$ cat config.mk
export PLATFORM = ihp-sg13g2
export DESIGN_NAME = fetch_sequencer
export DESIGN_NICKNAME = d
export VERILOG_FILES = /design/src/rtl/cpu_pkg.sv /design/src/rtl/fetch_sequencer_exec_timer.sv /design/src/rtl/fetch_sequencer.sv
export SDC_FILE = /design/constraint.sdc
export NUM_CORES = 1
export LEC_CHECK = 0
export CAP_MARGIN = 10
export CORE_ASPECT_RATIO = 0.6
export CORE_MARGIN = 25
export CORE_UTILIZATION = 40
export DETAILED_ROUTE_END_ITERATION = 10
export DONT_BUFFER_PORTS = 1
export GPL_TIMING_DRIVEN = 0
export PLACE_DENSITY_LB_ADDON = 0.25
export SLEW_MARGIN = 5
export SYNTH_ARGS = -nofsm -noshare
export SYNTH_HDL_FRONTEND = slang
export SYNTH_SLANG_ARGS = --single-unit
$ cat constraint.sdc
create_clock -name clk -period 3.4 [get_ports clk]
set_input_delay 0.68 -clock clk [delete_from_list [all_inputs] [get_ports clk]]
set_output_delay 0.68 -clock clk [all_outputs]
set_load 0.01 [all_outputs]
$ cat src/rtl/cpu_pkg.sv
// Shared definitions for the fetch sequencer: state encoding, opcode
// constants, instruction-register field positions and small helpers.
package cpu_pkg;

    typedef enum logic [3:0] {
        IDLE      = 4'd0,
        FETCH     = 4'd1,
        WAIT_MEM  = 4'd2,
        LOAD_IR   = 4'd3,
        DECODE    = 4'd4,
        START     = 4'd5,
        EXEC_ACK  = 4'd6,
        EXEC_DONE = 4'd7,
        RETIRE    = 4'd8,
        ADVANCE   = 4'd9
    } fetch_state_t;

    localparam logic [2:0] OP_ALU  = 3'b101;
    localparam logic [2:0] OP_MOV  = 3'b110;
    localparam logic [2:0] OP_HALT = 3'b111;

    localparam int OPCODE_HI   = 15;
    localparam int OPCODE_LO   = 13;
    localparam int ALU_OP_HI   = 12;
    localparam int ALU_OP_LO   = 11;
    localparam int SHIFT_OP_HI = 4;
    localparam int SHIFT_OP_LO = 3;

    localparam int TIMER_W = 16;

    function automatic logic [2:0] ir_opcode(input logic [15:0] word);
        return word[OPCODE_HI:OPCODE_LO];
    endfunction

    // Saturating increment so the retire counter never rolls over.
    function automatic logic [15:0] sat_inc16(input logic [15:0] v);
        return (v == 16'hFFFF) ? v : v + 16'd1;
    endfunction

endpackage

$ cat src/rtl/fetch_sequencer_exec_timer.sv
// Loadable up-counter with a terminal-count flag; shared by the memory
// wait and the execute-timeout paths of the fetch sequencer.
module exec_timer #(
    parameter int W = 16
) (
    input  logic         clk,
    input  logic         rst_n,
    input  logic         clr,
    input  logic         en,
    input  logic [W-1:0] limit,
    output logic         tc
);

    logic [W-1:0] count_q;
    logic [W-1:0] count_d;

    // Next count: clear has priority over increment.
    always_comb begin
        count_d = count_q;
        if (clr) begin
            count_d = '0;
        end else if (en) begin
            count_d = count_q + W'(1);
        end else begin
            count_d = count_q;
        end
    end

    // Count register with synchronous reset.
    always_ff @(posedge clk) begin
        if (!rst_n) begin
            count_q <= '0;
        end else begin
            count_q <= count_d;
        end
    end

    assign tc = (count_q == limit);

endmodule

$ cat src/rtl/fetch_sequencer.sv
// Instruction fetch / issue sequencer sitting above the datapath controller:
// fetches at pc, latches ir, pulses exec_start and waits for the handshake.
module fetch_sequencer
    import cpu_pkg::*;
#(
    parameter int ADDR_W       = 8,
    parameter int MEM_LAT      = 1,
    parameter int EXEC_TIMEOUT = 15
) (
    input  logic              clk,
    input  logic              rst_n,
    input  logic              run,
    output logic              mem_rd,
    output logic [ADDR_W-1:0] mem_addr,
    input  logic [15:0]       mem_rdata,
    output logic [15:0]       ir,
    output logic              exec_start,
    input  logic              exec_waiting,
    output logic [ADDR_W-1:0] pc,
    output logic [15:0]       instr_count,
    output logic              halted,
    output logic              illegal,
    output logic              error
);

    localparam logic [TIMER_W-1:0] WAIT_LIM = TIMER_W'((MEM_LAT > 1) ? (MEM_LAT - 2) : 0);
    localparam logic [TIMER_W-1:0] EXEC_LIM = TIMER_W'(EXEC_TIMEOUT - 1);

    fetch_state_t      state_q, state_d;
    logic [ADDR_W-1:0] pc_q, pc_d;
    logic [15:0]       ir_q, ir_d;
    logic [15:0]       cnt_q, cnt_d;
    logic              halted_q, halted_d;
    logic              illegal_q, illegal_d;
    logic              error_q, error_d;
    logic              mem_rd_q, mem_rd_d;
    logic              start_q, start_d;

    logic               tmr_clr;
    logic               tmr_en;
    logic [TIMER_W-1:0] tmr_limit;
    logic               tmr_tc;

    exec_timer #(.W(TIMER_W)) u_timer (
        .clk   (clk),
        .rst_n (rst_n),
        .clr   (tmr_clr),
        .en    (tmr_en),
        .limit (tmr_limit),
        .tc    (tmr_tc)
    );

    // Next-state and datapath update logic.
    always_comb begin
        state_d   = state_q;
        pc_d      = pc_q;
        ir_d      = ir_q;
        cnt_d     = cnt_q;
        halted_d  = halted_q;
        illegal_d = illegal_q;
        error_d   = error_q;
        tmr_clr   = 1'b0;
        tmr_en    = 1'b0;
        tmr_limit = (state_q == WAIT_MEM) ? WAIT_LIM : EXEC_LIM;

        case (state_q)
            IDLE: begin
                if (run && !halted_q && !error_q) begin
                    state_d = FETCH;
                end else begin
                    state_d = IDLE;
                end
            end
            FETCH: begin
                tmr_clr = 1'b1;
                if (MEM_LAT > 1) begin
                    state_d = WAIT_MEM;
                end else begin
                    state_d = LOAD_IR;
                end
            end
            WAIT_MEM: begin
                if (tmr_tc) begin
                    state_d = LOAD_IR;
                end else begin
                    tmr_en = 1'b1;
                end
            end
            LOAD_IR: begin
                ir_d    = mem_rdata;
                state_d = DECODE;
            end
            DECODE: begin
                case (ir_opcode(ir_q))
                    OP_HALT: begin
                        halted_d = 1'b1;
                        state_d  = IDLE;
                    end
                    OP_ALU, OP_MOV: begin
                        state_d = START;
                    end
                    default: begin
                        illegal_d = 1'b1;
                        state_d   = ADVANCE;
                    end
                endcase
            end
            START: begin
                tmr_clr = 1'b1;
                state_d = EXEC_ACK;
            end
            EXEC_ACK: begin
                if (!exec_waiting) begin
                    tmr_clr = 1'b1;
                    state_d = EXEC_DONE;
                end else if (tmr_tc) begin
                    error_d = 1'b1;
                    state_d = IDLE;
                end else begin
                    tmr_en = 1'b1;
                end
            end
            EXEC_DONE: begin
                if (exec_waiting) begin
                    state_d = RETIRE;
                end else if (tmr_tc) begin
                    error_d = 1'b1;
                    state_d = IDLE;
                end else begin
                    tmr_en = 1'b1;
                end
            end
            RETIRE: begin
                cnt_d   = sat_inc16(cnt_q);
                state_d = ADVANCE;
            end
            ADVANCE: begin
                pc_d = pc_q + ADDR_W'(1);
                if (run) begin
                    state_d = FETCH;
                end else begin
                    state_d = IDLE;
                end
            end
            default: begin
                state_d = IDLE;
            end
        endcase

        // Strobes are decoded from the upcoming state so they leave a flop.
        mem_rd_d = (state_d == FETCH);
        start_d  = (state_d == START);
    end

    // State, architectural registers and registered strobes.
    always_ff @(posedge clk) begin
        if (!rst_n) begin
            state_q   <= IDLE;
            pc_q      <= '0;
            ir_q      <= 16'h0000;
            cnt_q     <= 16'h0000;
            halted_q  <= 1'b0;
            illegal_q <= 1'b0;
            error_q   <= 1'b0;
            mem_rd_q  <= 1'b0;
            start_q   <= 1'b0;
        end else begin
            state_q   <= state_d;
            pc_q      <= pc_d;
            ir_q      <= ir_d;
            cnt_q     <= cnt_d;
            halted_q  <= halted_d;
            illegal_q <= illegal_d;
            error_q   <= error_d;
            mem_rd_q  <= mem_rd_d;
            start_q   <= start_d;
        end
    end

    assign mem_rd      = mem_rd_q;
    assign mem_addr    = pc_q;
    assign pc          = pc_q;
    assign ir          = ir_q;
    assign exec_start  = start_q;
    assign instr_count = cnt_q;
    assign halted      = halted_q;
    assign illegal     = illegal_q;
    assign error       = error_q;

endmodule

==> results of run 1 <==
[critical path: cells and delay by family (launching register included)]
family | cells | cell delay, ns
DFF | 1 | 0.22
buffers and inverters | 6 | 0.82
and+or+nand+nor | 3 | 0.47
AOI/OAI and AO/OA | 1 | 0.08
[worst max-delay path by stage]
stage	start	endpoint	slack [ns]
2_1_floorplan	exec_waiting	u_timer.count_q[15]$_SDFFE_PP0P_	1.81
3_3_place_gp	exec_waiting	u_timer.count_q[15]$_SDFFE_PP0P_	1.66
3_5_place_dp	rst_n	u_timer.count_q[6]$_SDFFE_PP0P_	1.45
4_1_cts	state_q[1]$_SDFF_PN0_	ir[0]$_SDFFE_PN0P_	1.68
5_1_grt	state_q[1]$_SDFF_PN0_	ir[0]$_SDFFE_PN0P_	1.53
6_report	state_q[1]$_SDFF_PN0_	ir[0]$_SDFFE_PN0P_	1.67
[logic make-up after synthesis]
group	share of synthesized area
flops	0.511
mux	0.0262
simple gates	0.255
buf+inv	0.0562
xor+xnor	0.0629
other cells	0.00117
compound gates	0.0868
[cells in the final DEF (no fill, tap or decap)]
cell type / instances
buf_8: 3
or2_2: 1
dfrbpq_1: 65
nor2_2: 1
nor4_2: 1
a22oi_1: 1
a221oi_1: 1
a21oi_2: 2
buf_4: 3
and2_1: 13
a21o_1: 4
and4_1: 4
nand2b_1: 14
buf_1: 33
a21oi_1: 35
xor2_1: 13
buf_2: 5
nand3b_1: 2
nor4_1: 8
nand2_1: 29
nor2b_1: 4
xnor2_1: 14
buf_16: 16
nor2_1: 44
and3_1: 2
nor2b_2: 3
inv_1: 33
nand4_1: 14
or3_1: 6
nand3_1: 16
o21ai_1: 13
tiehi: 65
mux2_1: 9
nor3_1: 14
[routing by layer]
metal / global-route usage / share of wire
Metal2: 0.124 / 0.50
Metal3: 0.100 / 0.49
Metal4: 0 / 0.0068
Metal5: 0 / 0.0021
[stage by stage]
stage	util	hold WS (ns)	setup slack, ns	power (mW)
after global routing	0.505	0.355	1.53	2.50
after floorplan	-	0.287	1.81	1.33
after CTS	0.505	0.334	1.68	2.43
after detailed placement	0.450	0.325	1.45	1.41
final	0.505	0.330	1.67	2.41
after global placement	0.442	0.315	1.66	1.39
[power by group]
group	internal (mW)	switching, mW
logic	0.115	0.164
registers	1.09	0.0302
clock network	0.716	0.289
[flip-flops by register name (all words and copies together), names as in the netlist]
register         cells
mem_rd               1
exec_start           1
error                1
halted               1
u_timer.count_q     16
illegal              1
instr_count         16
mem_addr             8
state_q              4
ir                  16
[final cells by class]
class	instances	area [µm²]	area share
Buffer	26	252	0.0330
Clock buffer	17	749	0.0980
Clock inverter	15	81.6	0.0107
Inverter	18	98.0	0.0128
Multi-Input combinational cell	268	2690	0.351
Sequential cell	65	3180	0.416
Tie cell	65	472	0.0617
Timing Repair Buffer	17	123	0.0161
==> flow_summary.ini, run 1 <==
[timing]
max_freq_ghz = 0.579
rsz0062_at_grt = false
drv_fanout = 1
period_share = 0.508
maxSlewViolCount = 0
worstMarginPinSlew_ns = 0.347
finalSetupViolCount = 0
hold_viol = 0
clock_skew_ns = 0.00754
fin_crit_ns = 1.73
max_slew_margin = 0.862
setup_tns_ns = 0

[worst_setup_path]
r2r-start = state_q[1]$_SDFF_PN0_
crit_chain = buf_8 -> buf_1 -> nor2b_1 -> and3_1 -> buf_2 -> buf_1 -> buf_2 -> buf_1 -> nand2_1 -> a21oi_1
crit_path_end_kind = flop
cp_slowest_cell = dfrbpq_1
r2r_cells = 10
r2r-end = ir[0]$_SDFFE_PN0P_
crit_path_start_kind = flop
cp.arrival_ns = 1.89
path_common_cell = buf_1
cpPeakStageDelay_ns = 0.22
cp_max_fo = 8
reg2reg_slack_ns = 1.67
crit_type = reg2reg
cp.required_ns = 3.56

[yosys]
synth_area_per_cell_um2 = 16.5
synthCells = 378
yosysTopAreaCellShare = 0.511
synth.distinct_cells = 33
synth_flop_cell = dfrbpq_1
synth_area_um2 = 6230
synth-seq-area-share = 0.511
synth.cells.most_frequent = dfrbpq_1 (65), nor2_1 (44), a21oi_1 (35)
synth-seq-cells = 65
ys_warn_count = 1
yosysTopAreaCell = dfrbpq_1
synth_most_common_cell = dfrbpq_1
synth.area.top_cells = dfrbpq_1 (51%), nor2_1 (5.1%), a21oi_1 (5.1%), nand2_1 (3.4%), xnor2_1 (3.3%)

[clocking]
cts_tree = done
clock-root-buffer = buf_8
clk_pin_slew_ns = 0.03
clk_latency_ns = 0.30
numCtsBuffers = 17
clk_path_buf_depth = 2
htree_num_levels = 4
cts.sinks = 65
cts_hold_buffers = 0
postCtsSetupBuffers = 0
cts.repair.resized = 0

[floorplanning]
die_y_um = 147
tap-cell-count = 0
dieArea_um2 = 31000
coreArea_um2 = 15200
pin_count = 73
initial_core_util = 0.411
rows = 25
die_w_um = 211

[detailed_routing]
drt_iter0_markers = 109
avgRoutedWirePerCell_um = 25.0
vias = 2746
drc_errors = 0
wl_metal3_mm = 6.01
drtAntennaViolNets = 0
wl_metal4_um = 84
totalWireLength_mm = 12.3
vias_per_cell = 5.59
drt-pass1-iter-count = 4
drt-metal2-wl_mm = 6.15

[grt]
antenna_found_initial = 0
track_usage = 0.0554
grt_pass1_vias = 2962
grt_pass1_wl_mm = 19.5
global_route.overflow_total = 0
grt_max_degree = 17

[place]
io_buffers = 0
post-place-cells = 459
dpl.hpwl_mm = 9.78
dpl_cell_area_um2 = 6810
place_congestion = 0.537

[min_path]
min_from = u_timer.count_q[8]$_SDFFE_PP0P_
hold_class = reg2reg
hold_end = u_timer.count_q[8]$_SDFFE_PP0P_
hold_depth = 2

[flow_run]
maxCapViolations = 0

[layout]
syn_to_final_growth_pct = 22.8
layout-drive-gt1-share = 0.0713
instances_no_fill = 491
n_antenna_cell = 0
n_fill_cell = 872
design_area_um2 = 7650
num-nets-final = 498

[power]
p_per_area_nw_per_um2 = 315
vdd_drop_max_v = 0.00345
leakagePower_nw = 510

[status]
violations = max-fanout violations
status = finished with violations
No activity file was read; power rests on OpenSTA's default activity.
==> inputs of run 2 (changes only) <==
clock period = 1.65 ns   (was 3.4 ns; I/O delays follow)
==> flow_summary.ini, run 2 (same netlist as run 1, synthesis figures left out) <==
[floorplanning]
tap-cell-count = 0
die_y_um = 147
die_w_um = 211
pin_count = 73
dieArea_um2 = 31000
rows = 25
coreArea_um2 = 15200
initial_core_util = 0.411

[detailed_routing]
drt_iter0_markers = 122
vias_per_cell = 5.59
avgRoutedWirePerCell_um = 25.1
totalWireLength_mm = 12.4
drt-pass1-iter-count = 4
drc_errors = 0
vias = 2755
drtAntennaViolNets = 0

[timing]
fin_ws_ns = 0.102
period_share = 0.938
fin_crit_ns = 1.55
max_freq_ghz = 0.646
max_slew_margin = 0.857
drv_fanout = 1
rsz0062_at_grt = false
clock_skew_ns = 0.00592
finalSetupViolCount = 0
hold_viol = 0
worstMarginPinSlew_ns = 0.359
maxSlewViolCount = 0

[worst_setup_path]
cpPeakStageDelay_ns = 0.22
path_delay_family = simple AND/OR/NAND/NOR gates
cp_slowest_cell = nor2b_1
crit_type = reg2reg
crit_chain = buf_4 -> buf_1 -> nor2b_1 -> a21o_1 -> a21oi_2 -> buf_1 -> nor4_1 -> mux2_1
path_common_cell = buf_1
r2r-start = state_q[2]$_SDFF_PN0_
cp.buffers_inverters = 3
crit_path_end_kind = flop
cp.arrival_ns = 1.72
crit_path_start_kind = flop
cp.required_ns = 1.83
crit_path_start = state_q[2]$_SDFF_PN0_
cp_max_fo = 8

[clocking]
htree_num_levels = 4
numCtsBuffers = 17
clock-root-buffer = buf_8
clk_pin_slew_ns = 0.03
cts.sinks = 65
cts_tree = done
clk_path_buf_depth = 2
clk_latency_ns = 0.29

[grt]
global_route.overflow_total = 0
grt_pass1_vias = 2965
grt_max_degree = 17
grt_pass1_wl_mm = 19.5
antenna_found_initial = 0
track_usage = 0.0555

[layout]
final_cell_mix = dfrbpq_1 (65), tiehi (65), nor2_1 (44)
n_fill_cell = 877
num-nets-final = 500
syn_to_final_growth_pct = 23.6
final_core_util = 0.508
n_antenna_cell = 0
layout-drive-gt1-share = 0.0933

[place]
place_congestion = 0.537
dpl.hpwl_mm = 9.78
dpl_worst_slack_ns = -0.0506
io_buffers = 0

[power]
vdd_drop_max_v = 0.00709
p_per_area_nw_per_um2 = 647
leakagePower_nw = 506

[min_path]
hold_class = in2reg
min_from = mem_rdata[10]

[status]
status = finished with violations
violations = max-fanout violations

[flow_run]
maxCapViolations = 0
==> run 2: through the flow <==
stage | cells | area (µm²) | hold WS (ns) | setup TNS (ns) | total power [mW]
6_report | 493 | 7700 | 0.142 | 0 | 4.98
2_1_floorplan | 442 | 6690 | 0.287 | 0 | 2.74
3_3_place_gp | 442 | 6690 | 0.315 | 0 | 2.86
4_1_cts | 491 | 7660 | 0.125 | 0 | 5.01
5_1_grt | 493 | 7700 | 0.116 | 0 | 5.18
3_5_place_dp | 459 | 6810 | 0.325 | -0.425 | 2.90
==> run 2: path summary, 6_finish.rpt <==
check                                                  endpoint  slack, ns  cells after the start
worst max-delay path            u_timer.count_q[2]$_SDFFE_PP0P_       0.10                      8
worst min-delay path                        ir[10]$_SDFFE_PN0P_       0.14                      2
worst max register to register  u_timer.count_q[2]$_SDFFE_PP0P_       0.10                      8
worst min register to register  u_timer.count_q[8]$_SDFFE_PP0P_       0.33                      2
==> run 2: what timing repair did <==
action | CTS | global route
endpoints found under the setup margin | 20 | 28
resized for setup | 4 | 7
hold buffers | 0 | 0
pin swaps | 0 | 2
setup buffers | 0 | 2
==> run 2: report_power, final <==
part           internal (mW)  switching (mW)
Combinational          0.250           0.344
Sequential              2.25          0.0621
Clock                   1.48           0.596
Total                   3.98            1.00
==> run 2: cell type report <==
class | count | area (µm²) | share of cell area
Clock inverter | 15 | 81.6 | 0.0106
Multi-Input combinational cell | 268 | 2710 | 0.352
Sequential cell | 65 | 3180 | 0.414
Tie cell | 65 | 472 | 0.0613
Timing Repair Buffer | 19 | 149 | 0.0193
Clock buffer | 17 | 749 | 0.0973
Buffer | 26 | 252 | 0.0328
Inverter | 18 | 98.0 | 0.0127
==> run 2: routing by layer <==
layer	track usage	wire, µm	vias up
Metal5	0	0	-
Metal4	0	187	0
Metal3	0.100	6100	34
Metal2	0.124	6070	1237
Metal1	-	-	1484
==> run 2: worst register-to-register path: cells and delay by family, from the launching register on <==
| kind | cells | stage delay, ns |
|---|---|---|
| muxes | 1 | 0.20 |
| DFF | 1 | 0.17 |
| AOI/OAI and AO/OA | 2 | 0.24 |
| buffers and inverters | 3 | 0.39 |
| and+or+nand+nor | 2 | 0.43 |
==> inputs of run 3 (changes only) <==
CORE_UTILIZATION = 60   (was 40)
==> flow_summary.ini, run 3 (same netlist as run 1, synthesis figures left out) <==
[timing]
setup_tns_ns = 0
hold_viol = 0
fin_crit_ns = 1.52
maxSlewViolCount = 0
period_share = 0.921
finalSetupViolCount = 0
max_freq_ghz = 0.658
rsz0062_at_grt = false
clock_skew_ns = 0.00513
drv_fanout = 1
max_slew_margin = 0.847
fin_ws_ns = 0.130
worstMarginPinSlew_ns = 0.383

[worst_setup_path]
crit_path_end_kind = flop
crit_path_start_kind = flop
path_delay_family = buffers and inverters
cp_slowest_cell = nor4_1
cp.depth = 11
cp.required_ns = 1.86
cp.buffers_inverters = 6
cp.arrival_ns = 1.73
r2r_cells = 11
crit_type = reg2reg
cpPeakStageDelay_ns = 0.20
path_common_cell = buf_2
crit_chain = buf_4 -> buf_1 -> nor2b_2 -> buf_4 -> buf_2 -> nand3_1 -> buf_2 -> buf_2 -> nor4_1 -> xnor2_1 -> nor2_1
cp_max_fo = 8

[grt]
grt_pass1_wl_mm = 18.2
antenna_found_initial = 0
track_usage = 0.0691
grt_pass1_vias = 2809
grt_max_degree = 17
global_route.overflow_total = 0

[floorplanning]
rows = 20
die_y_um = 129
die_w_um = 182
pin_count = 73
initial_core_util = 0.629
dieArea_um2 = 23400
coreArea_um2 = 9910
tap-cell-count = 0

[clocking]
numCtsBuffers = 17
clk_pin_slew_ns = 0.04
clk_path_buf_depth = 2
clk_latency_ns = 0.33
cts_hold_buffers = 0
htree_num_levels = 4
cts.sinks = 65
clock-root-buffer = buf_4
cts_tree = done

[power]
vdd_drop_max_v = 0.00614
leakagePower_nw = 196
p_per_area_nw_per_um2 = 562

[status]
status = finished with violations
violations = max-fanout violations

[layout]
final_cell_mix = dfrbpq_1 (65), tiehi (65), nor2_1 (44)
multi_input_area_um2 = 2720
n_antenna_cell = 0
final_core_util = 0.741
n_fill_cell = 444
regArea_um2 = 3180
instances_no_fill = 492
layout-drive-gt1-share = 0.0935
design_area_um2 = 7340
num-nets-final = 499
syn_to_final_growth_pct = 17.9

[min_path]
hold_depth = 2
hold_class = in2reg

[flow_run]
maxCapViolations = 0

[place]
place_congestion = 0.518
dpl.hpwl_mm = 9.48
io_buffers = 0
dpl_worst_slack_ns = -0.0412
dpl_cell_area_um2 = 6810
post-place-cells = 459

[detailed_routing]
drtAntennaViolNets = 0
drt-pass1-iter-count = 4
vias = 2773
totalWireLength_mm = 11.9
vias_per_cell = 5.64
avgRoutedWirePerCell_um = 24.3
drt_iter0_markers = 166
drc_errors = 0
==> run 3: per-stage QoR <==
step	power (mW)	hold slack [ns]
after CTS	4.13	0.0932
after global placement	2.85	0.311
after floorplan	2.74	0.287
after detailed placement	2.90	0.335
after global routing	4.29	0.0809
final	4.13	0.105
==> run 3: power breakdown <==
part	switching, mW	internal (mW)
combinational	0.347	0.247
clock	0.465	0.757
sequential	0.0644	2.25
==> run 3: final cells by class <==
type                       count  share of cell area
buffer                        26              0.0343
clock buffer                  17              0.0534
clock inverter                15              0.0111
inverter                      18              0.0133
multi-input combinational    268               0.370
sequential                    65               0.434
tie                           65              0.0642
timing repair buffer          18              0.0200
==> run 3: worst paths after layout <==
path | start | endpoint | slack [ns]
setup / recovery | state_q[2]$_SDFF_PN0_ | instr_count[7]$_SDFFE_PN0P_ | 0.13
setup reg to reg | state_q[2]$_SDFF_PN0_ | instr_count[7]$_SDFFE_PN0P_ | 0.13
hold reg to reg | ir[3]$_SDFFE_PN0P_ | ir[3]$_SDFFE_PN0P_ | 0.34
hold / removal | mem_rdata[9] | ir[9]$_SDFFE_PN0P_ | 0.11
==> run 3: per-layer routing <==
layer | global-route usage | wire, µm | up-vias
Metal3 | 0.120 | 5550 | 54
Metal5 | 0 | 0 | -
Metal4 | 0 | 173 | 0
Metal1 | - | - | 1473
Metal2 | 0.161 | 6210 | 1246
==> run 3: repair_timing <==
item / in CTS / in global routing
cloned: 0 / 0
hold endpoints to repair: 0 / 0
setup endpoints to repair: 10 / 20
gates resized for setup: 2 / 8
pin swaps: 0 / 2
setup buffers: 0 / 1
